The PDK used here is IHP SG13G2 with a modified .lib file: the timing, capacitance and power values were changed, while the .lef, .gds and wire RC files are unchanged. All results below are for the modified .lib, and differ from what the original PDK gives.

$ cat src/rtl/regfile_wb_scheduler.sv
`default_nettype none
// ============================================================================
// Module   : regfile_wb_scheduler
// Purpose  : Write-back scheduler in front of a single-write-port register
//            file. Each accepted instruction write-back pair (E, M) becomes at
//            most two register-file writes, issued E first and then M. A
//            pending-write scoreboard lets decode detect read-after-write
//            hazards on srcA/srcB.
// Ports    : clk, rst_n                 - clock, async active-low reset
//            wb_valid/wb_ready          - write-back pair handshake
//            dstE/valE, dstM/valM       - write-back pair (RNONE = no write)
//            rf_we/rf_waddr/rf_wdata    - registered register-file write port
//            srcA/srcB                  - decode read IDs
//            hazA/hazB                  - pending-write hazard flags
//            fwdA_*/fwdB_*              - bypass hit/data (optional feature)
// Options  : define REGWB_BYPASS_EN to forward buffered data to decode and
//            suppress the matching hazard; otherwise fwd* outputs are 0.
// Revision : 1.0 - initial release
// ============================================================================
module regfile_wb_scheduler #(
    parameter int               DATA_W = 32,
    parameter int               REG_W  = 4,
    parameter logic [REG_W-1:0] RNONE  = 4'hF
) (
    input  logic              clk,
    input  logic              rst_n,
    input  logic              wb_valid,
    output logic              wb_ready,
    input  logic [REG_W-1:0]  dstE,
    input  logic [DATA_W-1:0] valE,
    input  logic [REG_W-1:0]  dstM,
    input  logic [DATA_W-1:0] valM,
    output logic              rf_we,
    output logic [REG_W-1:0]  rf_waddr,
    output logic [DATA_W-1:0] rf_wdata,
    input  logic [REG_W-1:0]  srcA,
    input  logic [REG_W-1:0]  srcB,
    output logic              hazA,
    output logic              hazB,
    output logic              fwdA_hit,
    output logic [DATA_W-1:0] fwdA_data,
    output logic              fwdB_hit,
    output logic [DATA_W-1:0] fwdB_data
);

    // One scoreboard bit per encodable ID; the RNONE bit is never set
    // because a write to RNONE is never needed.
    localparam int c_NUM_IDS = 1 << REG_W;

    typedef enum logic [1:0] {
        S_IDLE = 2'd0,
        S_WR_E = 2'd1,
        S_WR_M = 2'd2
    } state_t;

    state_t                r_state;
    logic                  r_needM;
    logic [REG_W-1:0]      r_dstM;
    logic [DATA_W-1:0]     r_valM;
`ifdef REGWB_BYPASS_EN
    logic [DATA_W-1:0]     r_valE;
`endif
    logic [c_NUM_IDS-1:0]  r_pending;
    logic [c_NUM_IDS-1:0]  w_pendingNext;

    logic w_needE;
    logic w_needM;
    logic w_accept;
    logic w_pendA;
    logic w_pendB;

    // M wins when both halves target the same register, so E is dropped.
    assign w_needM = (dstM != RNONE);
    assign w_needE = (dstE != RNONE) && !(w_needM && (dstE == dstM));

    // Ready in IDLE or during the last write of a pair, which lets a new
    // pair be accepted on the same edge that retires the previous one.
    assign wb_ready = (r_state == S_IDLE) || (r_state == S_WR_M) ||
                      ((r_state == S_WR_E) && !r_needM);
    assign w_accept = wb_valid && wb_ready;

    // Clear the bit being written this cycle first, then apply the new
    // pair's sets so a set on the same register takes priority.
    always_comb begin
        w_pendingNext = r_pending;
        if (rf_we) begin
            w_pendingNext[rf_waddr] = 1'b0;
        end
        if (w_accept && w_needE) begin
            w_pendingNext[dstE] = 1'b1;
        end
        if (w_accept && w_needM) begin
            w_pendingNext[dstM] = 1'b1;
        end
    end

    always_ff @(posedge clk or negedge rst_n) begin
        if (!rst_n) begin
            r_state   <= S_IDLE;
            r_needM   <= 1'b0;
            r_dstM    <= RNONE;
            r_valM    <= '0;
`ifdef REGWB_BYPASS_EN
            r_valE    <= '0;
`endif
            r_pending <= '0;
            rf_we     <= 1'b0;
            rf_waddr  <= RNONE;
            rf_wdata  <= '0;
        end else begin
            r_pending <= w_pendingNext;
            if (w_accept) begin
                r_needM <= w_needM;
                r_dstM  <= dstM;
                r_valM  <= valM;
`ifdef REGWB_BYPASS_EN
                r_valE  <= valE;
`endif
                // The first write goes straight from the inputs into the
                // output flops so it appears the cycle after acceptance.
                if (w_needE) begin
                    r_state  <= S_WR_E;
                    rf_we    <= 1'b1;
                    rf_waddr <= dstE;
                    rf_wdata <= valE;
                end else if (w_needM) begin
                    r_state  <= S_WR_M;
                    rf_we    <= 1'b1;
                    rf_waddr <= dstM;
                    rf_wdata <= valM;
                end else begin
                    r_state  <= S_IDLE;
                    rf_we    <= 1'b0;
                    rf_waddr <= RNONE;
                    rf_wdata <= '0;
                end
            end else if ((r_state == S_WR_E) && r_needM) begin
                r_state  <= S_WR_M;
                rf_we    <= 1'b1;
                rf_waddr <= r_dstM;
                rf_wdata <= r_valM;
            end else begin
                r_state  <= S_IDLE;
                rf_we    <= 1'b0;
                rf_waddr <= RNONE;
                rf_wdata <= '0;
            end
        end
    end

    assign w_pendA = (srcA != RNONE) && r_pending[srcA];
    assign w_pendB = (srcB != RNONE) && r_pending[srcB];

`ifdef REGWB_BYPASS_EN
    // Pending bits only ever describe the currently buffered pair, so the
    // buffer always holds the value about to be written to a pending ID.
    assign fwdA_hit  = w_pendA;
    assign fwdA_data = !w_pendA ? '0 : ((srcA == r_dstM) ? r_valM : r_valE);
    assign fwdB_hit  = w_pendB;
    assign fwdB_data = !w_pendB ? '0 : ((srcB == r_dstM) ? r_valM : r_valE);
    assign hazA      = 1'b0;
    assign hazB      = 1'b0;
`else
    assign fwdA_hit  = 1'b0;
    assign fwdA_data = '0;
    assign fwdB_hit  = 1'b0;
    assign fwdB_data = '0;
    assign hazA      = w_pendA;
    assign hazB      = w_pendB;
`endif

endmodule
`default_nettype wire

$ cat config.mk
export PLATFORM = ihp-sg13g2
export DESIGN_NAME = regfile_wb_scheduler
export DESIGN_NICKNAME = d
export VERILOG_FILES = /design/src/rtl/regfile_wb_scheduler.sv
export SDC_FILE = /design/constraint.sdc
export NUM_CORES = 1
export LEC_CHECK = 0
export ABC_AREA = 1
export BUFFER_PORTS_ARGS = -buffer_cell sg13g2_buf_2
export CORE_ASPECT_RATIO = 0.75
export CORE_MARGIN = 18
export CORE_UTILIZATION = 47
export CTS_CLUSTER_SIZE = 4
export DETAILED_ROUTE_END_ITERATION = 12
export HOLD_SLACK_MARGIN = 0.1
export LIB_FILES = /design/modified/sg13g2_stdcell_typ_1p20V_25C.lib
export MAX_ROUTING_LAYER = Metal4
export PLACE_DENSITY = 0.78
export SYNTH_ARGS = -nofsm -noshare
export SYNTH_HDL_FRONTEND = slang
export SYNTH_SLANG_ARGS = --single-unit
$ cat constraint.sdc
create_clock -name clk -period 0.9 [get_ports clk]
set_input_delay 0.09 -clock clk [delete_from_list [all_inputs] [get_ports clk]]
set_output_delay 0.09 -clock clk [all_outputs]
set_load 0.01 [all_outputs]
$ cat ihp-sg13g2_excerpts/config.mk
# Excerpt of ihp-sg13g2/config.mk
# The design's config.mk overrides what is set with ?=.
export DONT_USE_CELLS += \
sg13g2_lgcp_1 \
sg13g2_sighold \
sg13g2_slgcp_1 \
sg13g2_dfrbp_2
export IO_PLACER_V ?= Metal2
export IO_PLACER_H ?= Metal3
export CORE_MARGIN ?= 17.5
export PLACE_DENSITY ?= 0.65
export MIN_ROUTING_LAYER    ?= Metal2
export MAX_ROUTING_LAYER    ?= Metal5
$ cat ihp-sg13g2_excerpts/tech.lef
# Excerpt of ihp-sg13g2/lef/sg13g2_tech.lef
LAYER Metal2
  TYPE ROUTING ;
  DIRECTION VERTICAL ;
  PITCH 0.48 ;
  WIDTH 0.20 ;
END Metal2
LAYER Metal3
  TYPE ROUTING ;
  DIRECTION HORIZONTAL ;
  PITCH 0.42 ;
  WIDTH 0.20 ;
END Metal3
LAYER Metal4
  TYPE ROUTING ;
  DIRECTION VERTICAL ;
  PITCH 0.48 ;
  WIDTH 0.20 ;
END Metal4
LAYER Metal5
  TYPE ROUTING ;
  DIRECTION HORIZONTAL ;
  PITCH 0.42 ;
  WIDTH 0.20 ;
END Metal5
# Excerpt of ihp-sg13g2/lef/sg13g2_stdcell.lef
SITE CoreSite
  CLASS CORE ;
  SIZE 0.48 BY 3.78 ;
END CoreSite
$ cat ihp-sg13g2_excerpts/setRC.tcl
# Excerpt of ihp-sg13g2/setRC.tcl
# Resistance in kohm and capacitance in pF, per um of wire. Final timing uses extracted values instead.
set_layer_rc -layer Metal2 -resistance 2.53519E-03 -capacitance 1.69121E-04
set_layer_rc -layer Metal3 -resistance 1.54329E-03 -capacitance 1.82832E-04
set_layer_rc -layer Metal4 -resistance 6.31424E-04 -capacitance 1.66454E-04
set_layer_rc -layer Metal5 -resistance 6.84051E-04 -capacitance 8.57431E-05
set_wire_rc -signal -resistance 2.07259E-03 -capacitance 1.73072E-04
set_wire_rc -clock -resistance 2.48603E-03 -capacitance 1.44812E-04
$ cat ihp-sg13g2_excerpts/modified/cells.lib
/* Modified .lib (not the original IHP SG13G2 values) */
/* An excerpt, not the whole library; the values are the modified ones that the flow read. It holds,
   for a selection of cell families, the type with the most instances after synthesis of run 1. Some
   cells of the worst setup path after layout of run 1 are included. Delay tables are given for some
   arcs of that path, cut to the rows and columns near its slews and loads. Where several tables fit
   an arc's edges, the slowest sets its delay; tables that set no delay on this path are left out.
   The other tables are samples, cut to their first index points. Other cells, attributes and tables
   are omitted. */
/* /design/modified/sg13g2_stdcell_typ_1p20V_25C.lib (modified) */
library (sg13g2_stdcell_typ_1p20V_25C) {
  delay_model : table_lookup;
  capacitive_load_unit (1,pf);
  leakage_power_unit : "1pW";
  time_unit : "1ns";
  voltage_unit : "1V";
  nom_voltage : 1.2;
  power_lut_template (POWER_7x7ds1) {
    variable_1 : input_transition_time;
    variable_2 : total_output_net_capacitance;
  }
  lu_table_template (TIMING_DELAY_7x7ds1) {
    variable_1 : input_net_transition;
    variable_2 : total_output_net_capacitance;
  }
  power_lut_template (passive_POWER_7x1ds1) {
    variable_1 : input_transition_time;
  }
  cell (sg13g2_a21oi_1) {
    area : 9.072;
    cell_leakage_power : 95.0159;
    pin (Y) {
      direction : "output";
      function : "!((A1*A2)+B1)";
      timing () {
        related_pin : "B1";
        timing_sense : negative_unate;
        timing_type : combinational;
        when : "(A1 * !A2)";
        cell_fall (TIMING_DELAY_7x7ds1) {
          index_1 ("0.0186, 0.0966, 0.174");
          index_2 ("0.001, 0.0234, 0.039");
          values ( \
            "0.0284942, 0.095172, 0.139622", \
            "0.0563821, 0.154269, 0.202601", \
            "0.0712223, 0.198424, 0.255087" \
          );
        }
      }
    }
    pin (A1) {
      direction : "input";
      capacitance : 0.0036167;
    }
    pin (A2) {
      direction : "input";
      capacitance : 0.00365939;
    }
    pin (B1) {
      direction : "input";
      capacitance : 0.00345395;
    }
  }
  cell (sg13g2_and2_1) {
    area : 9.072;
    cell_leakage_power : 97.7031;
    pin (X) {
      direction : "output";
      function : "(A*B)";
      timing () {
        related_pin : "A";
        timing_sense : positive_unate;
        timing_type : combinational;
        cell_rise (TIMING_DELAY_7x7ds1) {
          index_1 ("0.0186, 0.0966");
          index_2 ("0.001, 0.0234");
          values ( \
            "0.0556899, 0.113469", \
            "0.0827292, 0.141326" \
          );
        }
      }
    }
    pin (A) {
      direction : "input";
      capacitance : 0.00310192;
    }
    pin (B) {
      direction : "input";
      capacitance : 0.00309407;
    }
  }
  cell (sg13g2_buf_1) {
    area : 7.2576;
    cell_leakage_power : 90.4599;
    pin (X) {
      direction : "output";
      function : "A";
      internal_power () {
        related_pin : "A";
        rise_power (POWER_7x7ds1) {
          index_1 ("0.0186, 0.0966");
          index_2 ("0.001, 0.0234, 0.039");
          values ( \
            "0.00337151, 0.00361341, 0.0036072", \
            "0.0032114, 0.00340967, 0.00345499" \
          );
        }
      }
    }
    pin (A) {
      direction : "input";
      capacitance : 0.00217285;
    }
  }
  cell (sg13g2_buf_8) {
    area : 23.5872;
    pin (X) {
      direction : "output";
      function : "A";
      timing () {
        related_pin : "A";
        timing_sense : positive_unate;
        timing_type : combinational;
        cell_rise (TIMING_DELAY_7x7ds1) {
          index_1 ("0.0186, 0.0966");
          index_2 ("0.001, 0.1872, 0.312");
          values ( \
            "0.0413441, 0.0952461, 0.127708", \
            "0.0693221, 0.124094, 0.156446" \
          );
        }
      }
    }
    pin (A) {
      direction : "input";
      capacitance : 0.00822315;
    }
  }
  cell (sg13g2_dfrbpq_1) {
    area : 48.9888;
    cell_leakage_power : 357.361;
    pin (Q) {
      direction : "output";
      function : "IQ";
    }
    pin (CLK) {
      direction : "input";
      capacitance : 0.00329592;
      internal_power () {
        rise_power (passive_POWER_7x1ds1) {
          index_1 ("0.0186, 0.0966");
          values ( \
            "0.00695948, 0.00671611" \
          );
        }
      }
    }
    pin (D) {
      direction : "input";
      capacitance : 0.00168935;
    }
    pin (RESET_B) {
      direction : "input";
      capacitance : 0.00605313;
    }
    ff (IQ,IQN) {
      clear : "RESET_B'";
      clocked_on : "CLK";
      next_state : "D";
    }
  }
  cell (sg13g2_dfrbpq_2) {
    area : 50.8032;
    pin (Q) {
      direction : "output";
      function : "IQ";
      timing () {
        related_pin : "CLK";
        timing_sense : non_unate;
        timing_type : rising_edge;
        cell_fall (TIMING_DELAY_7x7ds1) {
          index_1 ("0.0186, 0.0966");
          index_2 ("0.001, 0.0468");
          values ( \
            "0.161792, 0.222294", \
            "0.198242, 0.258674" \
          );
        }
      }
    }
    pin (CLK) {
      direction : "input";
      capacitance : 0.00330708;
    }
    pin (D) {
      direction : "input";
      capacitance : 0.0016937;
    }
    pin (RESET_B) {
      direction : "input";
      capacitance : 0.00610556;
    }
    ff (IQ,IQN) {
      clear : "RESET_B'";
      clocked_on : "CLK";
      next_state : "D";
    }
  }
  cell (sg13g2_inv_1) {
    area : 5.4432;
    cell_leakage_power : 31.5016;
    pin (Y) {
      direction : "output";
      function : "!(A)";
      timing () {
        related_pin : "A";
        timing_sense : negative_unate;
        timing_type : combinational;
        cell_rise (TIMING_DELAY_7x7ds1) {
          index_1 ("0.0186, 0.0966, 0.174");
          index_2 ("0.001, 0.0234");
          values ( \
            "0.0240607, 0.0993294", \
            "0.0466051, 0.149033", \
            "0.0578674, 0.188405" \
          );
        }
      }
    }
    pin (A) {
      direction : "input";
      capacitance : 0.0030395;
    }
  }
  cell (sg13g2_mux2_1) {
    area : 18.144;
    cell_leakage_power : 110.853;
    pin (X) {
      direction : "output";
      function : "(!S*A0)+(S*A1)";
      timing () {
        related_pin : "A0";
        timing_sense : positive_unate;
        timing_type : combinational;
        cell_rise (TIMING_DELAY_7x7ds1) {
          index_1 ("0.0186, 0.0966");
          index_2 ("0.001, 0.0234");
          values ( \
            "0.068431, 0.1296", \
            "0.0991918, 0.160649" \
          );
        }
      }
    }
    pin (A0) {
      direction : "input";
      capacitance : 0.00278055;
    }
    pin (A1) {
      direction : "input";
      capacitance : 0.00288461;
    }
    pin (S) {
      direction : "input";
      capacitance : 0.00505031;
    }
  }
  cell (sg13g2_nand2_1) {
    area : 7.2576;
    cell_leakage_power : 40.6228;
    pin (Y) {
      direction : "output";
      function : "!(A*B)";
      internal_power () {
        related_pin : "B";
        rise_power (POWER_7x7ds1) {
          index_1 ("0.0186, 0.0966, 0.174");
          index_2 ("0.001, 0.0234");
          values ( \
            "0.00187979, 0.00202197", \
            "0.00173278, 0.00189078", \
            "0.00184489, 0.00183136" \
          );
        }
      }
    }
    pin (A) {
      direction : "input";
      capacitance : 0.00297251;
    }
    pin (B) {
      direction : "input";
      capacitance : 0.00306746;
    }
  }
  cell (sg13g2_nand3_1) {
    area : 9.072;
    pin (Y) {
      direction : "output";
      function : "!(A*B*C)";
      timing () {
        related_pin : "A";
        timing_sense : negative_unate;
        timing_type : combinational;
        cell_fall (TIMING_DELAY_7x7ds1) {
          index_1 ("0.0186, 0.0966, 0.174");
          index_2 ("0.001, 0.0234");
          values ( \
            "0.0579871, 0.237921", \
            "0.0916352, 0.286547", \
            "0.113036, 0.333074" \
          );
        }
      }
    }
    pin (A) {
      direction : "input";
      capacitance : 0.00296616;
    }
    pin (B) {
      direction : "input";
      capacitance : 0.00309977;
    }
    pin (C) {
      direction : "input";
      capacitance : 0.00306855;
    }
  }
  cell (sg13g2_nor2_1) {
    area : 7.2576;
    cell_leakage_power : 72.1434;
    pin (Y) {
      direction : "output";
      function : "!(A+B)";
    }
    pin (A) {
      direction : "input";
      capacitance : 0.00374004;
    }
    pin (B) {
      direction : "input";
      capacitance : 0.00359044;
    }
  }
  cell (sg13g2_nor2_2) {
    area : 10.8864;
    pin (Y) {
      direction : "output";
      function : "!(A+B)";
      timing () {
        related_pin : "A";
        timing_sense : negative_unate;
        timing_type : combinational;
        cell_rise (TIMING_DELAY_7x7ds1) {
          index_1 ("0.0186, 0.0966");
          index_2 ("0.001, 0.0234");
          values ( \
            "0.0346672, 0.0934586", \
            "0.0552007, 0.12047" \
          );
        }
      }
    }
    pin (A) {
      direction : "input";
      capacitance : 0.00713808;
    }
    pin (B) {
      direction : "input";
      capacitance : 0.00689331;
    }
  }
  cell (sg13g2_o21ai_1) {
    area : 9.072;
    cell_leakage_power : 103.845;
    pin (Y) {
      direction : "output";
      function : "!((A1+A2)*B1)";
      timing () {
        related_pin : "A1";
        timing_sense : negative_unate;
        timing_type : combinational;
        cell_rise (TIMING_DELAY_7x7ds1) {
          index_1 ("0.0186, 0.0966");
          index_2 ("0.001, 0.0234");
          values ( \
            "0.082215, 0.275061", \
            "0.117278, 0.314919" \
          );
        }
      }
    }
    pin (A1) {
      direction : "input";
      capacitance : 0.00337155;
    }
    pin (A2) {
      direction : "input";
      capacitance : 0.0033406;
    }
    pin (B1) {
      direction : "input";
      capacitance : 0.00320963;
    }
  }
  cell (sg13g2_tielo) {
    area : 7.2576;
    cell_leakage_power : 53.2202;
    pin (L_LO) {
      direction : "output";
      function : "0";
    }
  }
  cell (sg13g2_xor2_1) {
    area : 14.5152;
    cell_leakage_power : 179.272;
    pin (X) {
      direction : "output";
      function : "(A^B)";
      timing () {
        related_pin : "A";
        timing_sense : non_unate;
        timing_type : combinational;
        cell_rise (TIMING_DELAY_7x7ds1) {
          index_1 ("0.0186, 0.0966, 0.174");
          index_2 ("0.001, 0.0234");
          values ( \
            "0.0651861, 0.21164", \
            "0.096947, 0.248381", \
            "0.116384, 0.279309" \
          );
        }
      }
    }
    pin (A) {
      direction : "input";
      capacitance : 0.00677942;
    }
    pin (B) {
      direction : "input";
      capacitance : 0.00606002;
    }
  }
}
Results with the modified .lib:
== The excerpt's cells in the synthesized netlist of run 1 ==
Instances and area
  nand2_1: number 113, total area 820.1 µm²
  inv_1: number 95, total area 517.1 µm²
  dfrbpq_1: number 91, total area 4458.0 µm²
  buf_1: number 84, total area 609.6 µm²
  nor2_1: number 71, total area 515.3 µm²
  a21oi_1: number 49, total area 444.5 µm²
  mux2_1: number 8, total area 145.2 µm²
  nor2_2: number 5, total area 54.4 µm²
  and2_1: number 4, total area 36.3 µm²
  nand3_1: number 4, total area 36.3 µm²
  buf_8: number 3, total area 70.8 µm²
  o21ai_1: number 3, total area 27.2 µm²
  xor2_1: number 2, total area 29.0 µm²
  tielo: number 1, total area 7.3 µm²
  other types (14): number 166, total area 1612.8 µm²
  all cells: number 699, total area 9383.8 µm²

== Cell delays on the worst setup path of the routed design of run 1 ==
With extracted wires. A load is pins plus wire; the timer also models wire resistance, so a delay can differ from the table's value at that load.
Start of the path
  path kind: register to register
  launch clock arrival: 0.2001 ns
Arc by arc
  dfrbpq_2: arc CLK to Q, edges rise to fall, wire delay to the input 0.0000 ns, slew at the input 0.0198 ns, fanout 2, load capacitance 0.0118 pF, cell delay 0.1766 ns
  nor2_2: arc A to Y, edges fall to rise, wire delay to the input 0.0001 ns, slew at the input 0.0305 ns, fanout 1, load capacitance 0.0089 pF, cell delay 0.0588 ns
  nor2_2: arc B to Y, edges rise to fall, wire delay to the input 0.0001 ns, slew at the input 0.0482 ns, fanout 2, load capacitance 0.0135 pF, cell delay 0.0410 ns
  nor2_2: arc A to Y, edges fall to rise, wire delay to the input 0.0002 ns, slew at the input 0.0289 ns, fanout 2, load capacitance 0.0131 pF, cell delay 0.0695 ns
  buf_8: arc A to X, edges rise to rise, wire delay to the input 0.0001 ns, slew at the input 0.0625 ns, fanout 5, load capacitance 0.0617 pF, cell delay 0.0744 ns
  buf_8: arc A to X, edges rise to rise, wire delay to the input 0.0009 ns, slew at the input 0.0324 ns, fanout 2, load capacitance 0.0103 pF, cell delay 0.0490 ns
  nand3_1: arc A to Y, edges rise to fall, wire delay to the input 0.0001 ns, slew at the input 0.0143 ns, fanout 1, load capacitance 0.0039 pF, cell delay 0.0797 ns
  buf_2: arc A to X, edges fall to fall, wire delay to the input 0.0000 ns, slew at the input 0.0792 ns, fanout 4, load capacitance 0.0215 pF, cell delay 0.0865 ns
  o21ai_1: arc A1 to Y, edges fall to rise, wire delay to the input 0.0003 ns, slew at the input 0.0340 ns, fanout 1, load capacitance 0.0052 pF, cell delay 0.1251 ns
  a21oi_1: arc B1 to Y, edges rise to fall, wire delay to the input 0.0000 ns, slew at the input 0.1075 ns, fanout 1, load capacitance 0.0094 pF, cell delay 0.0967 ns
  inv_1: arc A to Y, edges fall to rise, wire delay to the input 0.0001 ns, slew at the input 0.0952 ns, fanout 1, load capacitance 0.0078 pF, cell delay 0.0771 ns
End of the path
  arrival time: 1.1366 ns
  data required time: 0.9803 ns
  path slack: -0.1563 ns

Results with the modified .lib:
==> results by group, run 1 <==
Run status
  • Status: complete, but fails checks
  • Failing checks: fanout limit, setup timing

Power and ir drop
  • IR drop worst, VDD: 0.00667 V
  • Pwr dens: roughly 730 nW/um2
  • Leak pwr: 0.397 uW
  • Total power: 10500 uW

Yosys
  • Yosys top cell area share: 47.5%
  • Synth unique cells: 28
  • Synth Instances: ~700
  • Yosys reg bits: 91
  • Share of the yosys chip area belonging to registers: 47.5%
  • Top cells by count, synth: nand2_1 (113), inv_1 (95), dfrbpq_1 (91)
  • Most frequent cell after synthesis: nand2_1
  • Mapped cell area: 9380 um2
  • Post-Synthesis Mean Instance Area: roughly 13 um2
  • Main flop type after synthesis: dfrbpq_1
  • Synth top area cells: dfrbpq_1 (48%), nand2_1 (8.7%), buf_1 (6.5%)
  • Cell taking the most area after synthesis: dfrbpq_1
  • Number of synthesis warnings: 1

Floorplan
  • Tap Cells: 0
  • Rows: 32
  • I/O pin cnt: ~190
  • Die height: ~160 um
  • Die Span X: 199 um
  • Initial core utilization: 47.7%
  • Die area: 31500 um2
  • Core Area: ~20000 um2

Clock tree
  • CTS tree: built
  • Max clock buf depth: 2
  • CTS clk-pin slew, worst paths: 20 ps
  • CTS buffer count: 17
  • Clock sinks: 91
  • H-tree depth: 4
  • Worst-Skew Late Latency: 210 ps
  • Clock root cell: buf_8

Global route
  • Largest net degree at the start of global routing: 17
  • Gr ovfl total: 0
  • GRT Util Overall: 14.3%
  • Vias in the first global route: 5496
  • Global-route wire length before repair: 37200 um
  • Initial antenna violation count: 0

Route
  • Number of vias per cell: 5.26
  • Post-route ant nets: 0
  • WL Metal2: 13700 um
  • Vias: 5329
  • Routed length per instance: between 20 and 25 um
  • Metal3 WL: 10700 um
  • Metal4 Wirelength: ~830 um
  • Final wirelength: 25200 um
  • DR iter-0 viols: 310
  • Post-route DRC violation count: 0
  • Initial DRT Pass Iterations: 5

Setup path
  • CP startpoint: r_needM
  • Reg2Reg Setup Slack: -160 ps
  • Slowest cell on crit path: dfrbpq_2
  • Crit-path max FO: 5
  • Setup crit start kind: flop
  • Crit Reg-Reg Startpoint: r_needM
  • Most frequent CP cell: nor2_2
  • Type of the worst setup path: reg2reg
  • Kind of cell adding the most delay to the critical path: buffers and inverters
  • CP Depth: 10
  • Buf/Inv on CP: 4
  • Cell depth of the worst flop-to-flop path: 10
  • Worst reg2reg path endpoint: r_pending[14]
  • Worst Setup EP: r_pending[14]
  • Crit path DAT: 1140 ps
  • Slowest cell delay on critical path: approximately 180 ps
  • Worst path cell trace: nor2_2 > nor2_2 > nor2_2 > buf_8 > buf_8 > nand3_1 > buf_2 > o21ai_1 > a21oi_1 > inv_1
  • CP endpoint kind: flop
  • WP data required: 980 ps

Min path
  • Min-delay worst type: in2reg

Job
  • Max-cap viol count: 0

Placement
  • Port Buffers: 122
  • Detailed placement HPWL: roughly 18000 um
  • GP Congestion: 0.643

Timing
  • Tmin final: 1060 ps
  • Final period utilization: 117%
  • Final worst setup slack: -156 ps
  • Worst-margin pin slew: roughly 220 ps
  • Final Hold Violating Endpoints: 0
  • Fin. max-slew vios: 0
  • Setup violators final: 60
  • Max Clk Rate: 0.947 GHz
  • Max-fanout violation count: 1
  • RSZ-0062 raised after global routing: true
  • Rel. slew slack: 91.1%
  • Final clock skew: 5.92 ps

Layout
  • Area grow syn2layout: 54.4%
  • Layout fillers: between 800 and 900
  • Nets: 1094
  • Final core occ: 73.6%
  • N_diodes: 0
  • Fraction of layout cells with a size suffix above 1: a little under 40%
==> report_power, final <==
group	switching, uW	internal [uW]
logic	1820	1150
clock network	1330	1670
registers	376	4210
total	3520	7030
==> worst reg2reg max path, stage by stage (launching register included) <==
cell      delay, ps
dfrbpq_2        180
nor2_2           60
nor2_2           40
nor2_2           70
buf_8            70
buf_8            50
nand3_1          80
buf_2            90
o21ai_1         130
a21oi_1         100
inv_1            80
==> through the flow <==
step,TNS [ps],hold WS [ps],cell area (um2),setup slack (ps),cells
6_report,-4830,111,14500,-156,1014
5_1_grt,-8880,98.0,14500,-208,1014
4_1_cts,-2010,104,14100,-100,1010
3_5_place_dp,-10890,269,11600,-220,927
3_3_place_gp,-8490,270,11600,-176,927
2_1_floorplan,-482,184,10100,-45.7,764
==> cell usage in the layout (no fill, tap or decap), types with 13 or more instances in the layout <==
cell             n
a21oi_1         33
a21oi_2         16
buf_1           93
buf_16          23
buf_2          158
buf_4           13
buf_8           23
dfrbpq_1        82
dlygate4sd3_1   38
inv_1           84
nand2_1         66
nand2_2         49
nor2_1          56
nor2_2          20
nor2b_1         44
nor3_1          18
nor3_2          50
nor4_2          17
tielo           66
==> sequential cells by signal (all words and copies together), names as in the netlist <==
register and cells:
rf_we 1, r_pending 15, r_state 2, r_needM 1, r_dstM 4, r_valM 32, rf_wdata 32, rf_waddr 4
==> how the worst min path moves through the flow <==
stage,from,endpoint,slack [ps],depth (start not counted)
after floorplan,rst_n,r_dstM[0],180,0
after global placement,valM[24],r_valM[24],270,2
after detailed placement,valM[24],r_valM[24],270,2
after CTS,valM[16],r_valM[16],100,3
after global routing,valM[26],r_valM[26],100,3
final,valM[26],r_valM[26],110,3
==> metal layers <==
layer,track usage (%),vias up,share of wire (%)
Metal2,26.2,2415,54
Metal4,0.233,0,3.3
Metal3,16.1,159,42
Metal5,-,-,0
Metal1,-,2755,-
==> final cells by class <==
class / instances / area (um2) / area share [%]
sequential: 91 / 4470 / 30.9
multi-input combinational: 408 / 4400 / 30.4
timing repair buffer: 326 / 3680 / 25.4
clock buffer: 22 / 822 / 5.67
inverter: 101 / 628 / 4.33
tie: 66 / 479 / 3.31
==> repair_timing <==
item	CTS	global route
setup buffers	26	13
gates resized for setup	160	69
hold endpoints to repair	46	0
pin swaps	57	38
endpoints found under the setup margin	85	82
hold buffers	38	0
==> kinds of logic (layout without fill, tap and decap cells) <==
| logic type | after synthesis | in the layout | share of synthesized area, % |
|---|---|---|---|
| other | 1 | 66 | 0.0773 |
| xor gates and xnor gates | 2 | 2 | 0.309 |
| and+or+nand+nor | 340 | 340 | 30.0 |
| AOI/OAI and AO/OA | 58 | 58 | 5.72 |
| DFF | 91 | 91 | 47.5 |
| buffers and inverters | 199 | 449 | 14.8 |
| muxes | 8 | 8 | 1.55 |
No activity file was read; power rests on OpenSTA's default activity.
==> run 2: changes to the inputs <==
RECOVER_POWER = 100   (was default)
Results with the modified .lib:
==> results by group, run 2 (same netlist as run 1, synthesis figures left out) <==
Layout
  • Nets: 1094
  • Most common cell after layout, fill and taps aside: buf_1
  • Area grow syn2layout: 53.2%
  • Biggest regs: r_valM x32, rf_wdata x32, r_pending x15
  • Final core occ: 73.0%
  • N_diodes: 0
  • Commonest cells after routing, fill and taps aside: buf_1 (141), buf_2 (113), inv_1 (84)
  • Fraction of layout cells with a size suffix above 1: between 30% and 40%
  • Layout fillers: around 840

Global route
  • Gr ovfl total: 0
  • Global-route wire length before repair: between 30000 and 40000 um
  • Initial antenna violation count: 0
  • Largest net degree at the start of global routing: 17
  • GRT Util Overall: ~14%
  • Vias in the first global route: roughly 5500

Route
  • Routed length per instance: around 25 um
  • Final wirelength: 25200 um
  • DR iter-0 viols: just over 300
  • Metal4 Wirelength: 868 um
  • Metal3 WL: ~11000 um
  • Post-route DRC violation count: 0
  • Number of vias per cell: 5.22
  • Post-route ant nets: 0
  • WL Metal2: 13600 um
  • Vias: 5297
  • Initial DRT Pass Iterations: 4

Setup path
  • Crit path DAT: 1140 ps
  • CP endpoint kind: flop
  • WP data required: 980 ps
  • Type of the worst setup path: reg2reg
  • Crit-path max FO: 5
  • Setup crit start kind: flop

Clock tree
  • CTS tree: built
  • CTS buffer count: 17
  • Clock sinks: 91
  • Clock root cell: buf_8
  • Worst-Skew Late Latency: approximately 200 ps
  • CTS clk-pin slew, worst paths: 20 ps
  • Max clock buf depth: 2
  • H-tree depth: 4

Job
  • Max-cap viol count: 0

Timing
  • Worst hold slack: approximately 110 ps
  • Final period utilization: 117%
  • Max Clk Rate: 0.947 GHz
  • Worst-margin pin slew: 237 ps
  • Max-fanout violation count: 1
  • Final Hold Violating Endpoints: 0
  • Fin. max-slew vios: 0
  • Rel. slew slack: between 90 and 100%
  • RSZ-0062 raised after global routing: true
  • Setup violators final: 60
  • Tmin final: 1060 ps
  • Final worst setup slack: -155 ps
  • Final clock skew: 5.33 ps

Power and ir drop
  • Leak pwr: 0.396 uW
  • Reg power frac: 43.6%
  • Pwr dens: 731 nW/um2
  • IR drop worst, VDD: 0.00667 V
  • Internal power: around 7000 uW
  • Clock power share: 28.6%
  • Sw frac: ~33%
  • Logic pwr share: 27.8%
  • Switch Pwr: 3520 uW

Placement
  • Port Buffers: about 120
  • Pre-CTS setup slack: -220 ps
  • Detailed placement HPWL: 17500 um
  • GP Congestion: 0.643

Floorplan
  • Initial core utilization: roughly 48%
  • Die Span X: 199 um
  • Die area: 31500 um2
  • Rows: 32
  • Die height: 158 um
  • Tap Cells: 0
  • Core Area: around 20000 um2
  • I/O pin cnt: between 150 and 200

Min path
  • Min-delay worst type: in2reg

Run status
  • Failing checks: fanout limit, setup timing
  • Status: complete, but fails checks
run 2: cell count changes in the layout (fill, tap and decap cells not counted):
cell   previous run  this run
buf_2           158       113
buf_4            13        11
buf_1            93       141
buf_8            23        22
run 2: final cells by class:
| class | count | area (um2) | area share [%] |
|---|---|---|---|
| multi-input cells | 408 | 4400 | 30.6 |
| inverters | 101 | 628 | 4.37 |
| flip-flops and latches | 91 | 4470 | 31.1 |
| repair buffers | 326 | 3570 | 24.8 |
| tie cells | 66 | 479 | 3.33 |
| clock buffers | 22 | 822 | 5.72 |
run 2: final timing paths:
check,cells past startpoint,slack (ps),end,start
max,10,-160,r_pending[14],r_needM
max in group asynchronous,3,280,r_pending[7],rst_n
min in group asynchronous,1,200,r_valM[11],rst_n
min reg2reg,1,300,r_valM[6],r_valM[6]
max reg2reg,10,-160,r_pending[14],r_needM
min,3,110,r_valM[26],valM[26]
run 2: power by group through the flow:
stage / sequential (uW) / combinational (uW) / clock (uW)
CTS: 4570 / 2670 / 3020
finish: 4580 / 2920 / 3010
global placement: 4550 / 2160 / 0
global route: 4630 / 3220 / 3190
floorplan: 4500 / 1320 / 0
detailed placement: 4570 / 2200 / 0
run 2: worst max-delay path, stage by stage, from the launching register on:
cell,delay (ps)
dfrbpq_2,180
nor2_2,60
nor2_2,40
nor2_2,70
buf_8,70
buf_8,50
nand3_1,80
buf_2,90
o21ai_1,130
a21oi_1,100
inv_1,70
run 2: repair_timing:
action,4_1_cts,5_1_grt
hold endpoints to repair,46,0
setup buffers,26,13
setup endpoints to repair,85,82
gates resized for setup,160,69
hold buffers,38,0
pin swaps,57,38
run 2: stage by stage:
step,instance area (um2),setup TNS (ps),instances,power (uW)
2_1_floorplan,10100,-482,764,5820
3_3_place_gp,11600,-8490,927,6710
3_5_place_dp,11600,-10890,927,6770
4_1_cts,14100,-2010,1010,10300
5_1_grt,14400,-8880,1014,11000
6_report,14400,-4970,1014,10500
run 2: routing by layer:
layer / GRT usage [%] / vias to the layer above / share of wire [%]
Metal1: - / 2761 / -
Metal2: 26.2 / 2395 / 54
Metal3: 16.1 / 141 / 42
Metal4: 0.233 / 0 / 3.4
Metal5: - / - / 0
==> run 3: changes to the inputs <==
RECOVER_POWER = 50   (was 100)
Results with the modified .lib:
==> results by group, run 3 (same netlist as run 1, synthesis figures left out) <==
Run status
  • Status: complete, but fails checks
  • Failing checks: fanout limit, setup timing

Timing
  • Worst-margin pin slew: 223 ps
  • Tmin final: 1050 ps
  • Final period utilization: 117%
  • Fin. max-slew vios: 0
  • Final Hold Violating Endpoints: 0
  • Final clock skew: 5.81 ps
  • Setup violators final: 60
  • Worst hold slack: 110 ps
  • Max-fanout violation count: 1
  • RSZ-0062 raised after global routing: true
  • Setup TNS: -5070 ps
  • Rel. slew slack: 91.1%
  • Max Clk Rate: 0.951 GHz
  • Final worst setup slack: -151 ps

Route
  • Number of vias per cell: 5.26
  • Routed length per instance: 24.9 um
  • Vias: 5337
  • Final wirelength: 25200 um
  • DR iter-0 viols: 318
  • Post-route DRC violation count: 0
  • Initial DRT Pass Iterations: 5
  • Post-route ant nets: 0

Clock tree
  • Clock root cell: buf_8
  • CTS clk-pin slew, worst paths: 20 ps
  • Clock sinks: between 90 and 100
  • CTS tree: built
  • H-tree depth: 4
  • CTS buffer count: 17
  • Max clock buf depth: 2
  • Worst-Skew Late Latency: around 210 ps

Placement
  • Pre-CTS setup slack: -220 ps
  • # placed instances: about 900
  • Port Buffers: 122
  • GP Congestion: around 0.64
  • Detailed placement HPWL: 17500 um

Layout
  • Reg area: 4470 um2
  • Biggest regs: r_valM x32, rf_wdata x32, r_pending x15
  • Nets: 1094
  • Most common cell after layout, fill and taps aside: buf_2
  • Area grow syn2layout: 53.9%
  • N_diodes: 0
  • Non-Filler Instances: a little over 1000
  • Fraction of layout cells with a size suffix above 1: 38.7%
  • Commonest cells after routing, fill and taps aside: buf_2 (151), buf_1 (103), inv_1 (84)
  • Layout fillers: 810
  • Multi-input logic area: between 4000 and 5000 um2

Global route
  • GRT Util Overall: 14.3%
  • Gr ovfl total: 0
  • Global-route wire length before repair: 37200 um
  • Vias in the first global route: between 5000 and 6000
  • Initial antenna violation count: 0
  • Largest net degree at the start of global routing: 17

Power and ir drop
  • Total power: 10600 uW
  • Leak pwr: about 0.4 uW
  • Pwr dens: 731 nW/um2
  • IR drop worst, VDD: 0.00670 V

Min path
  • Min-delay worst type: in2reg

Floorplan
  • Die Span X: 199 um
  • Initial core utilization: 47.7%
  • Tap Cells: 0
  • Die area: 31500 um2
  • Rows: 32
  • Die height: 158 um
  • Core Area: 19700 um2
  • I/O pin cnt: 189

Setup path
  • WP data required: 980 ps
  • Crit path DAT: 1130 ps
  • Crit-path max FO: 5
  • Setup crit start kind: flop
  • Type of the worst setup path: reg2reg
  • CP endpoint kind: flop

Job
  • Max-cap viol count: 0
## run 3: final cells by class
type                       instances  area share [%]
sequential                        91            31.0
clock buffer                      22            5.69
multi-input combinational        408            30.5
inverter                         101            4.35
tie                               66            3.32
timing repair buffer             326            25.2
## run 3: metrics by stage
step,area (um2),util [%]
3_5_place_dp,11600,58.7
4_1_cts,14100,71.8
6_report,14400,73.4
5_1_grt,14400,73.4
3_3_place_gp,11600,58.7
2_1_floorplan,10100,-
## run 3: metal layers
layer | up-vias | global-route usage, % | wire length [um]
Metal1 | 2762 | - | -
Metal2 | 2431 | 26.2 | 13700
Metal3 | 144 | 16.1 | 10700
Metal4 | 0 | 0.233 | 835
Metal5 | - | - | 0
## run 3: report_power, final
part | switching [uW] | internal (uW)
Combinational | 1810 | 1140
Sequential | 378 | 4210
Clock | 1340 | 1670
Total | 3530 | 7020
## run 3: repair_timing
item	in CTS	in global routing
pin swaps	57	38
hold buffers	38	0
setup buffers	26	13
cloned	0	0
hold endpoints to repair	46	0
resized for setup	160	69
endpoints found under the setup margin	85	82
## run 3: worst paths after layout
kind	start	endpoint	slack, ps	cells past startpoint
worst max-delay path	r_needM	r_pending[14]	-150	10
worst min-delay path	valM[26]	r_valM[26]	110	3
worst max register to register	r_needM	r_pending[14]	-150	10
worst min register to register	r_valM[6]	r_valM[6]	300	1
max in group asynchronous	rst_n	r_pending[7]	270	3
min in group asynchronous	rst_n	r_valM[11]	200	1
## run 3: worst max-delay path, stage by stage (launching register included)
cell and delay [ps]:
dfrbpq_2 180, nor2_2 60, nor2_2 40, nor2_2 70, buf_8 70, buf_8 50
nand3_1 80, buf_2 90, o21ai_1 130, a21oi_1 100, inv_1 70
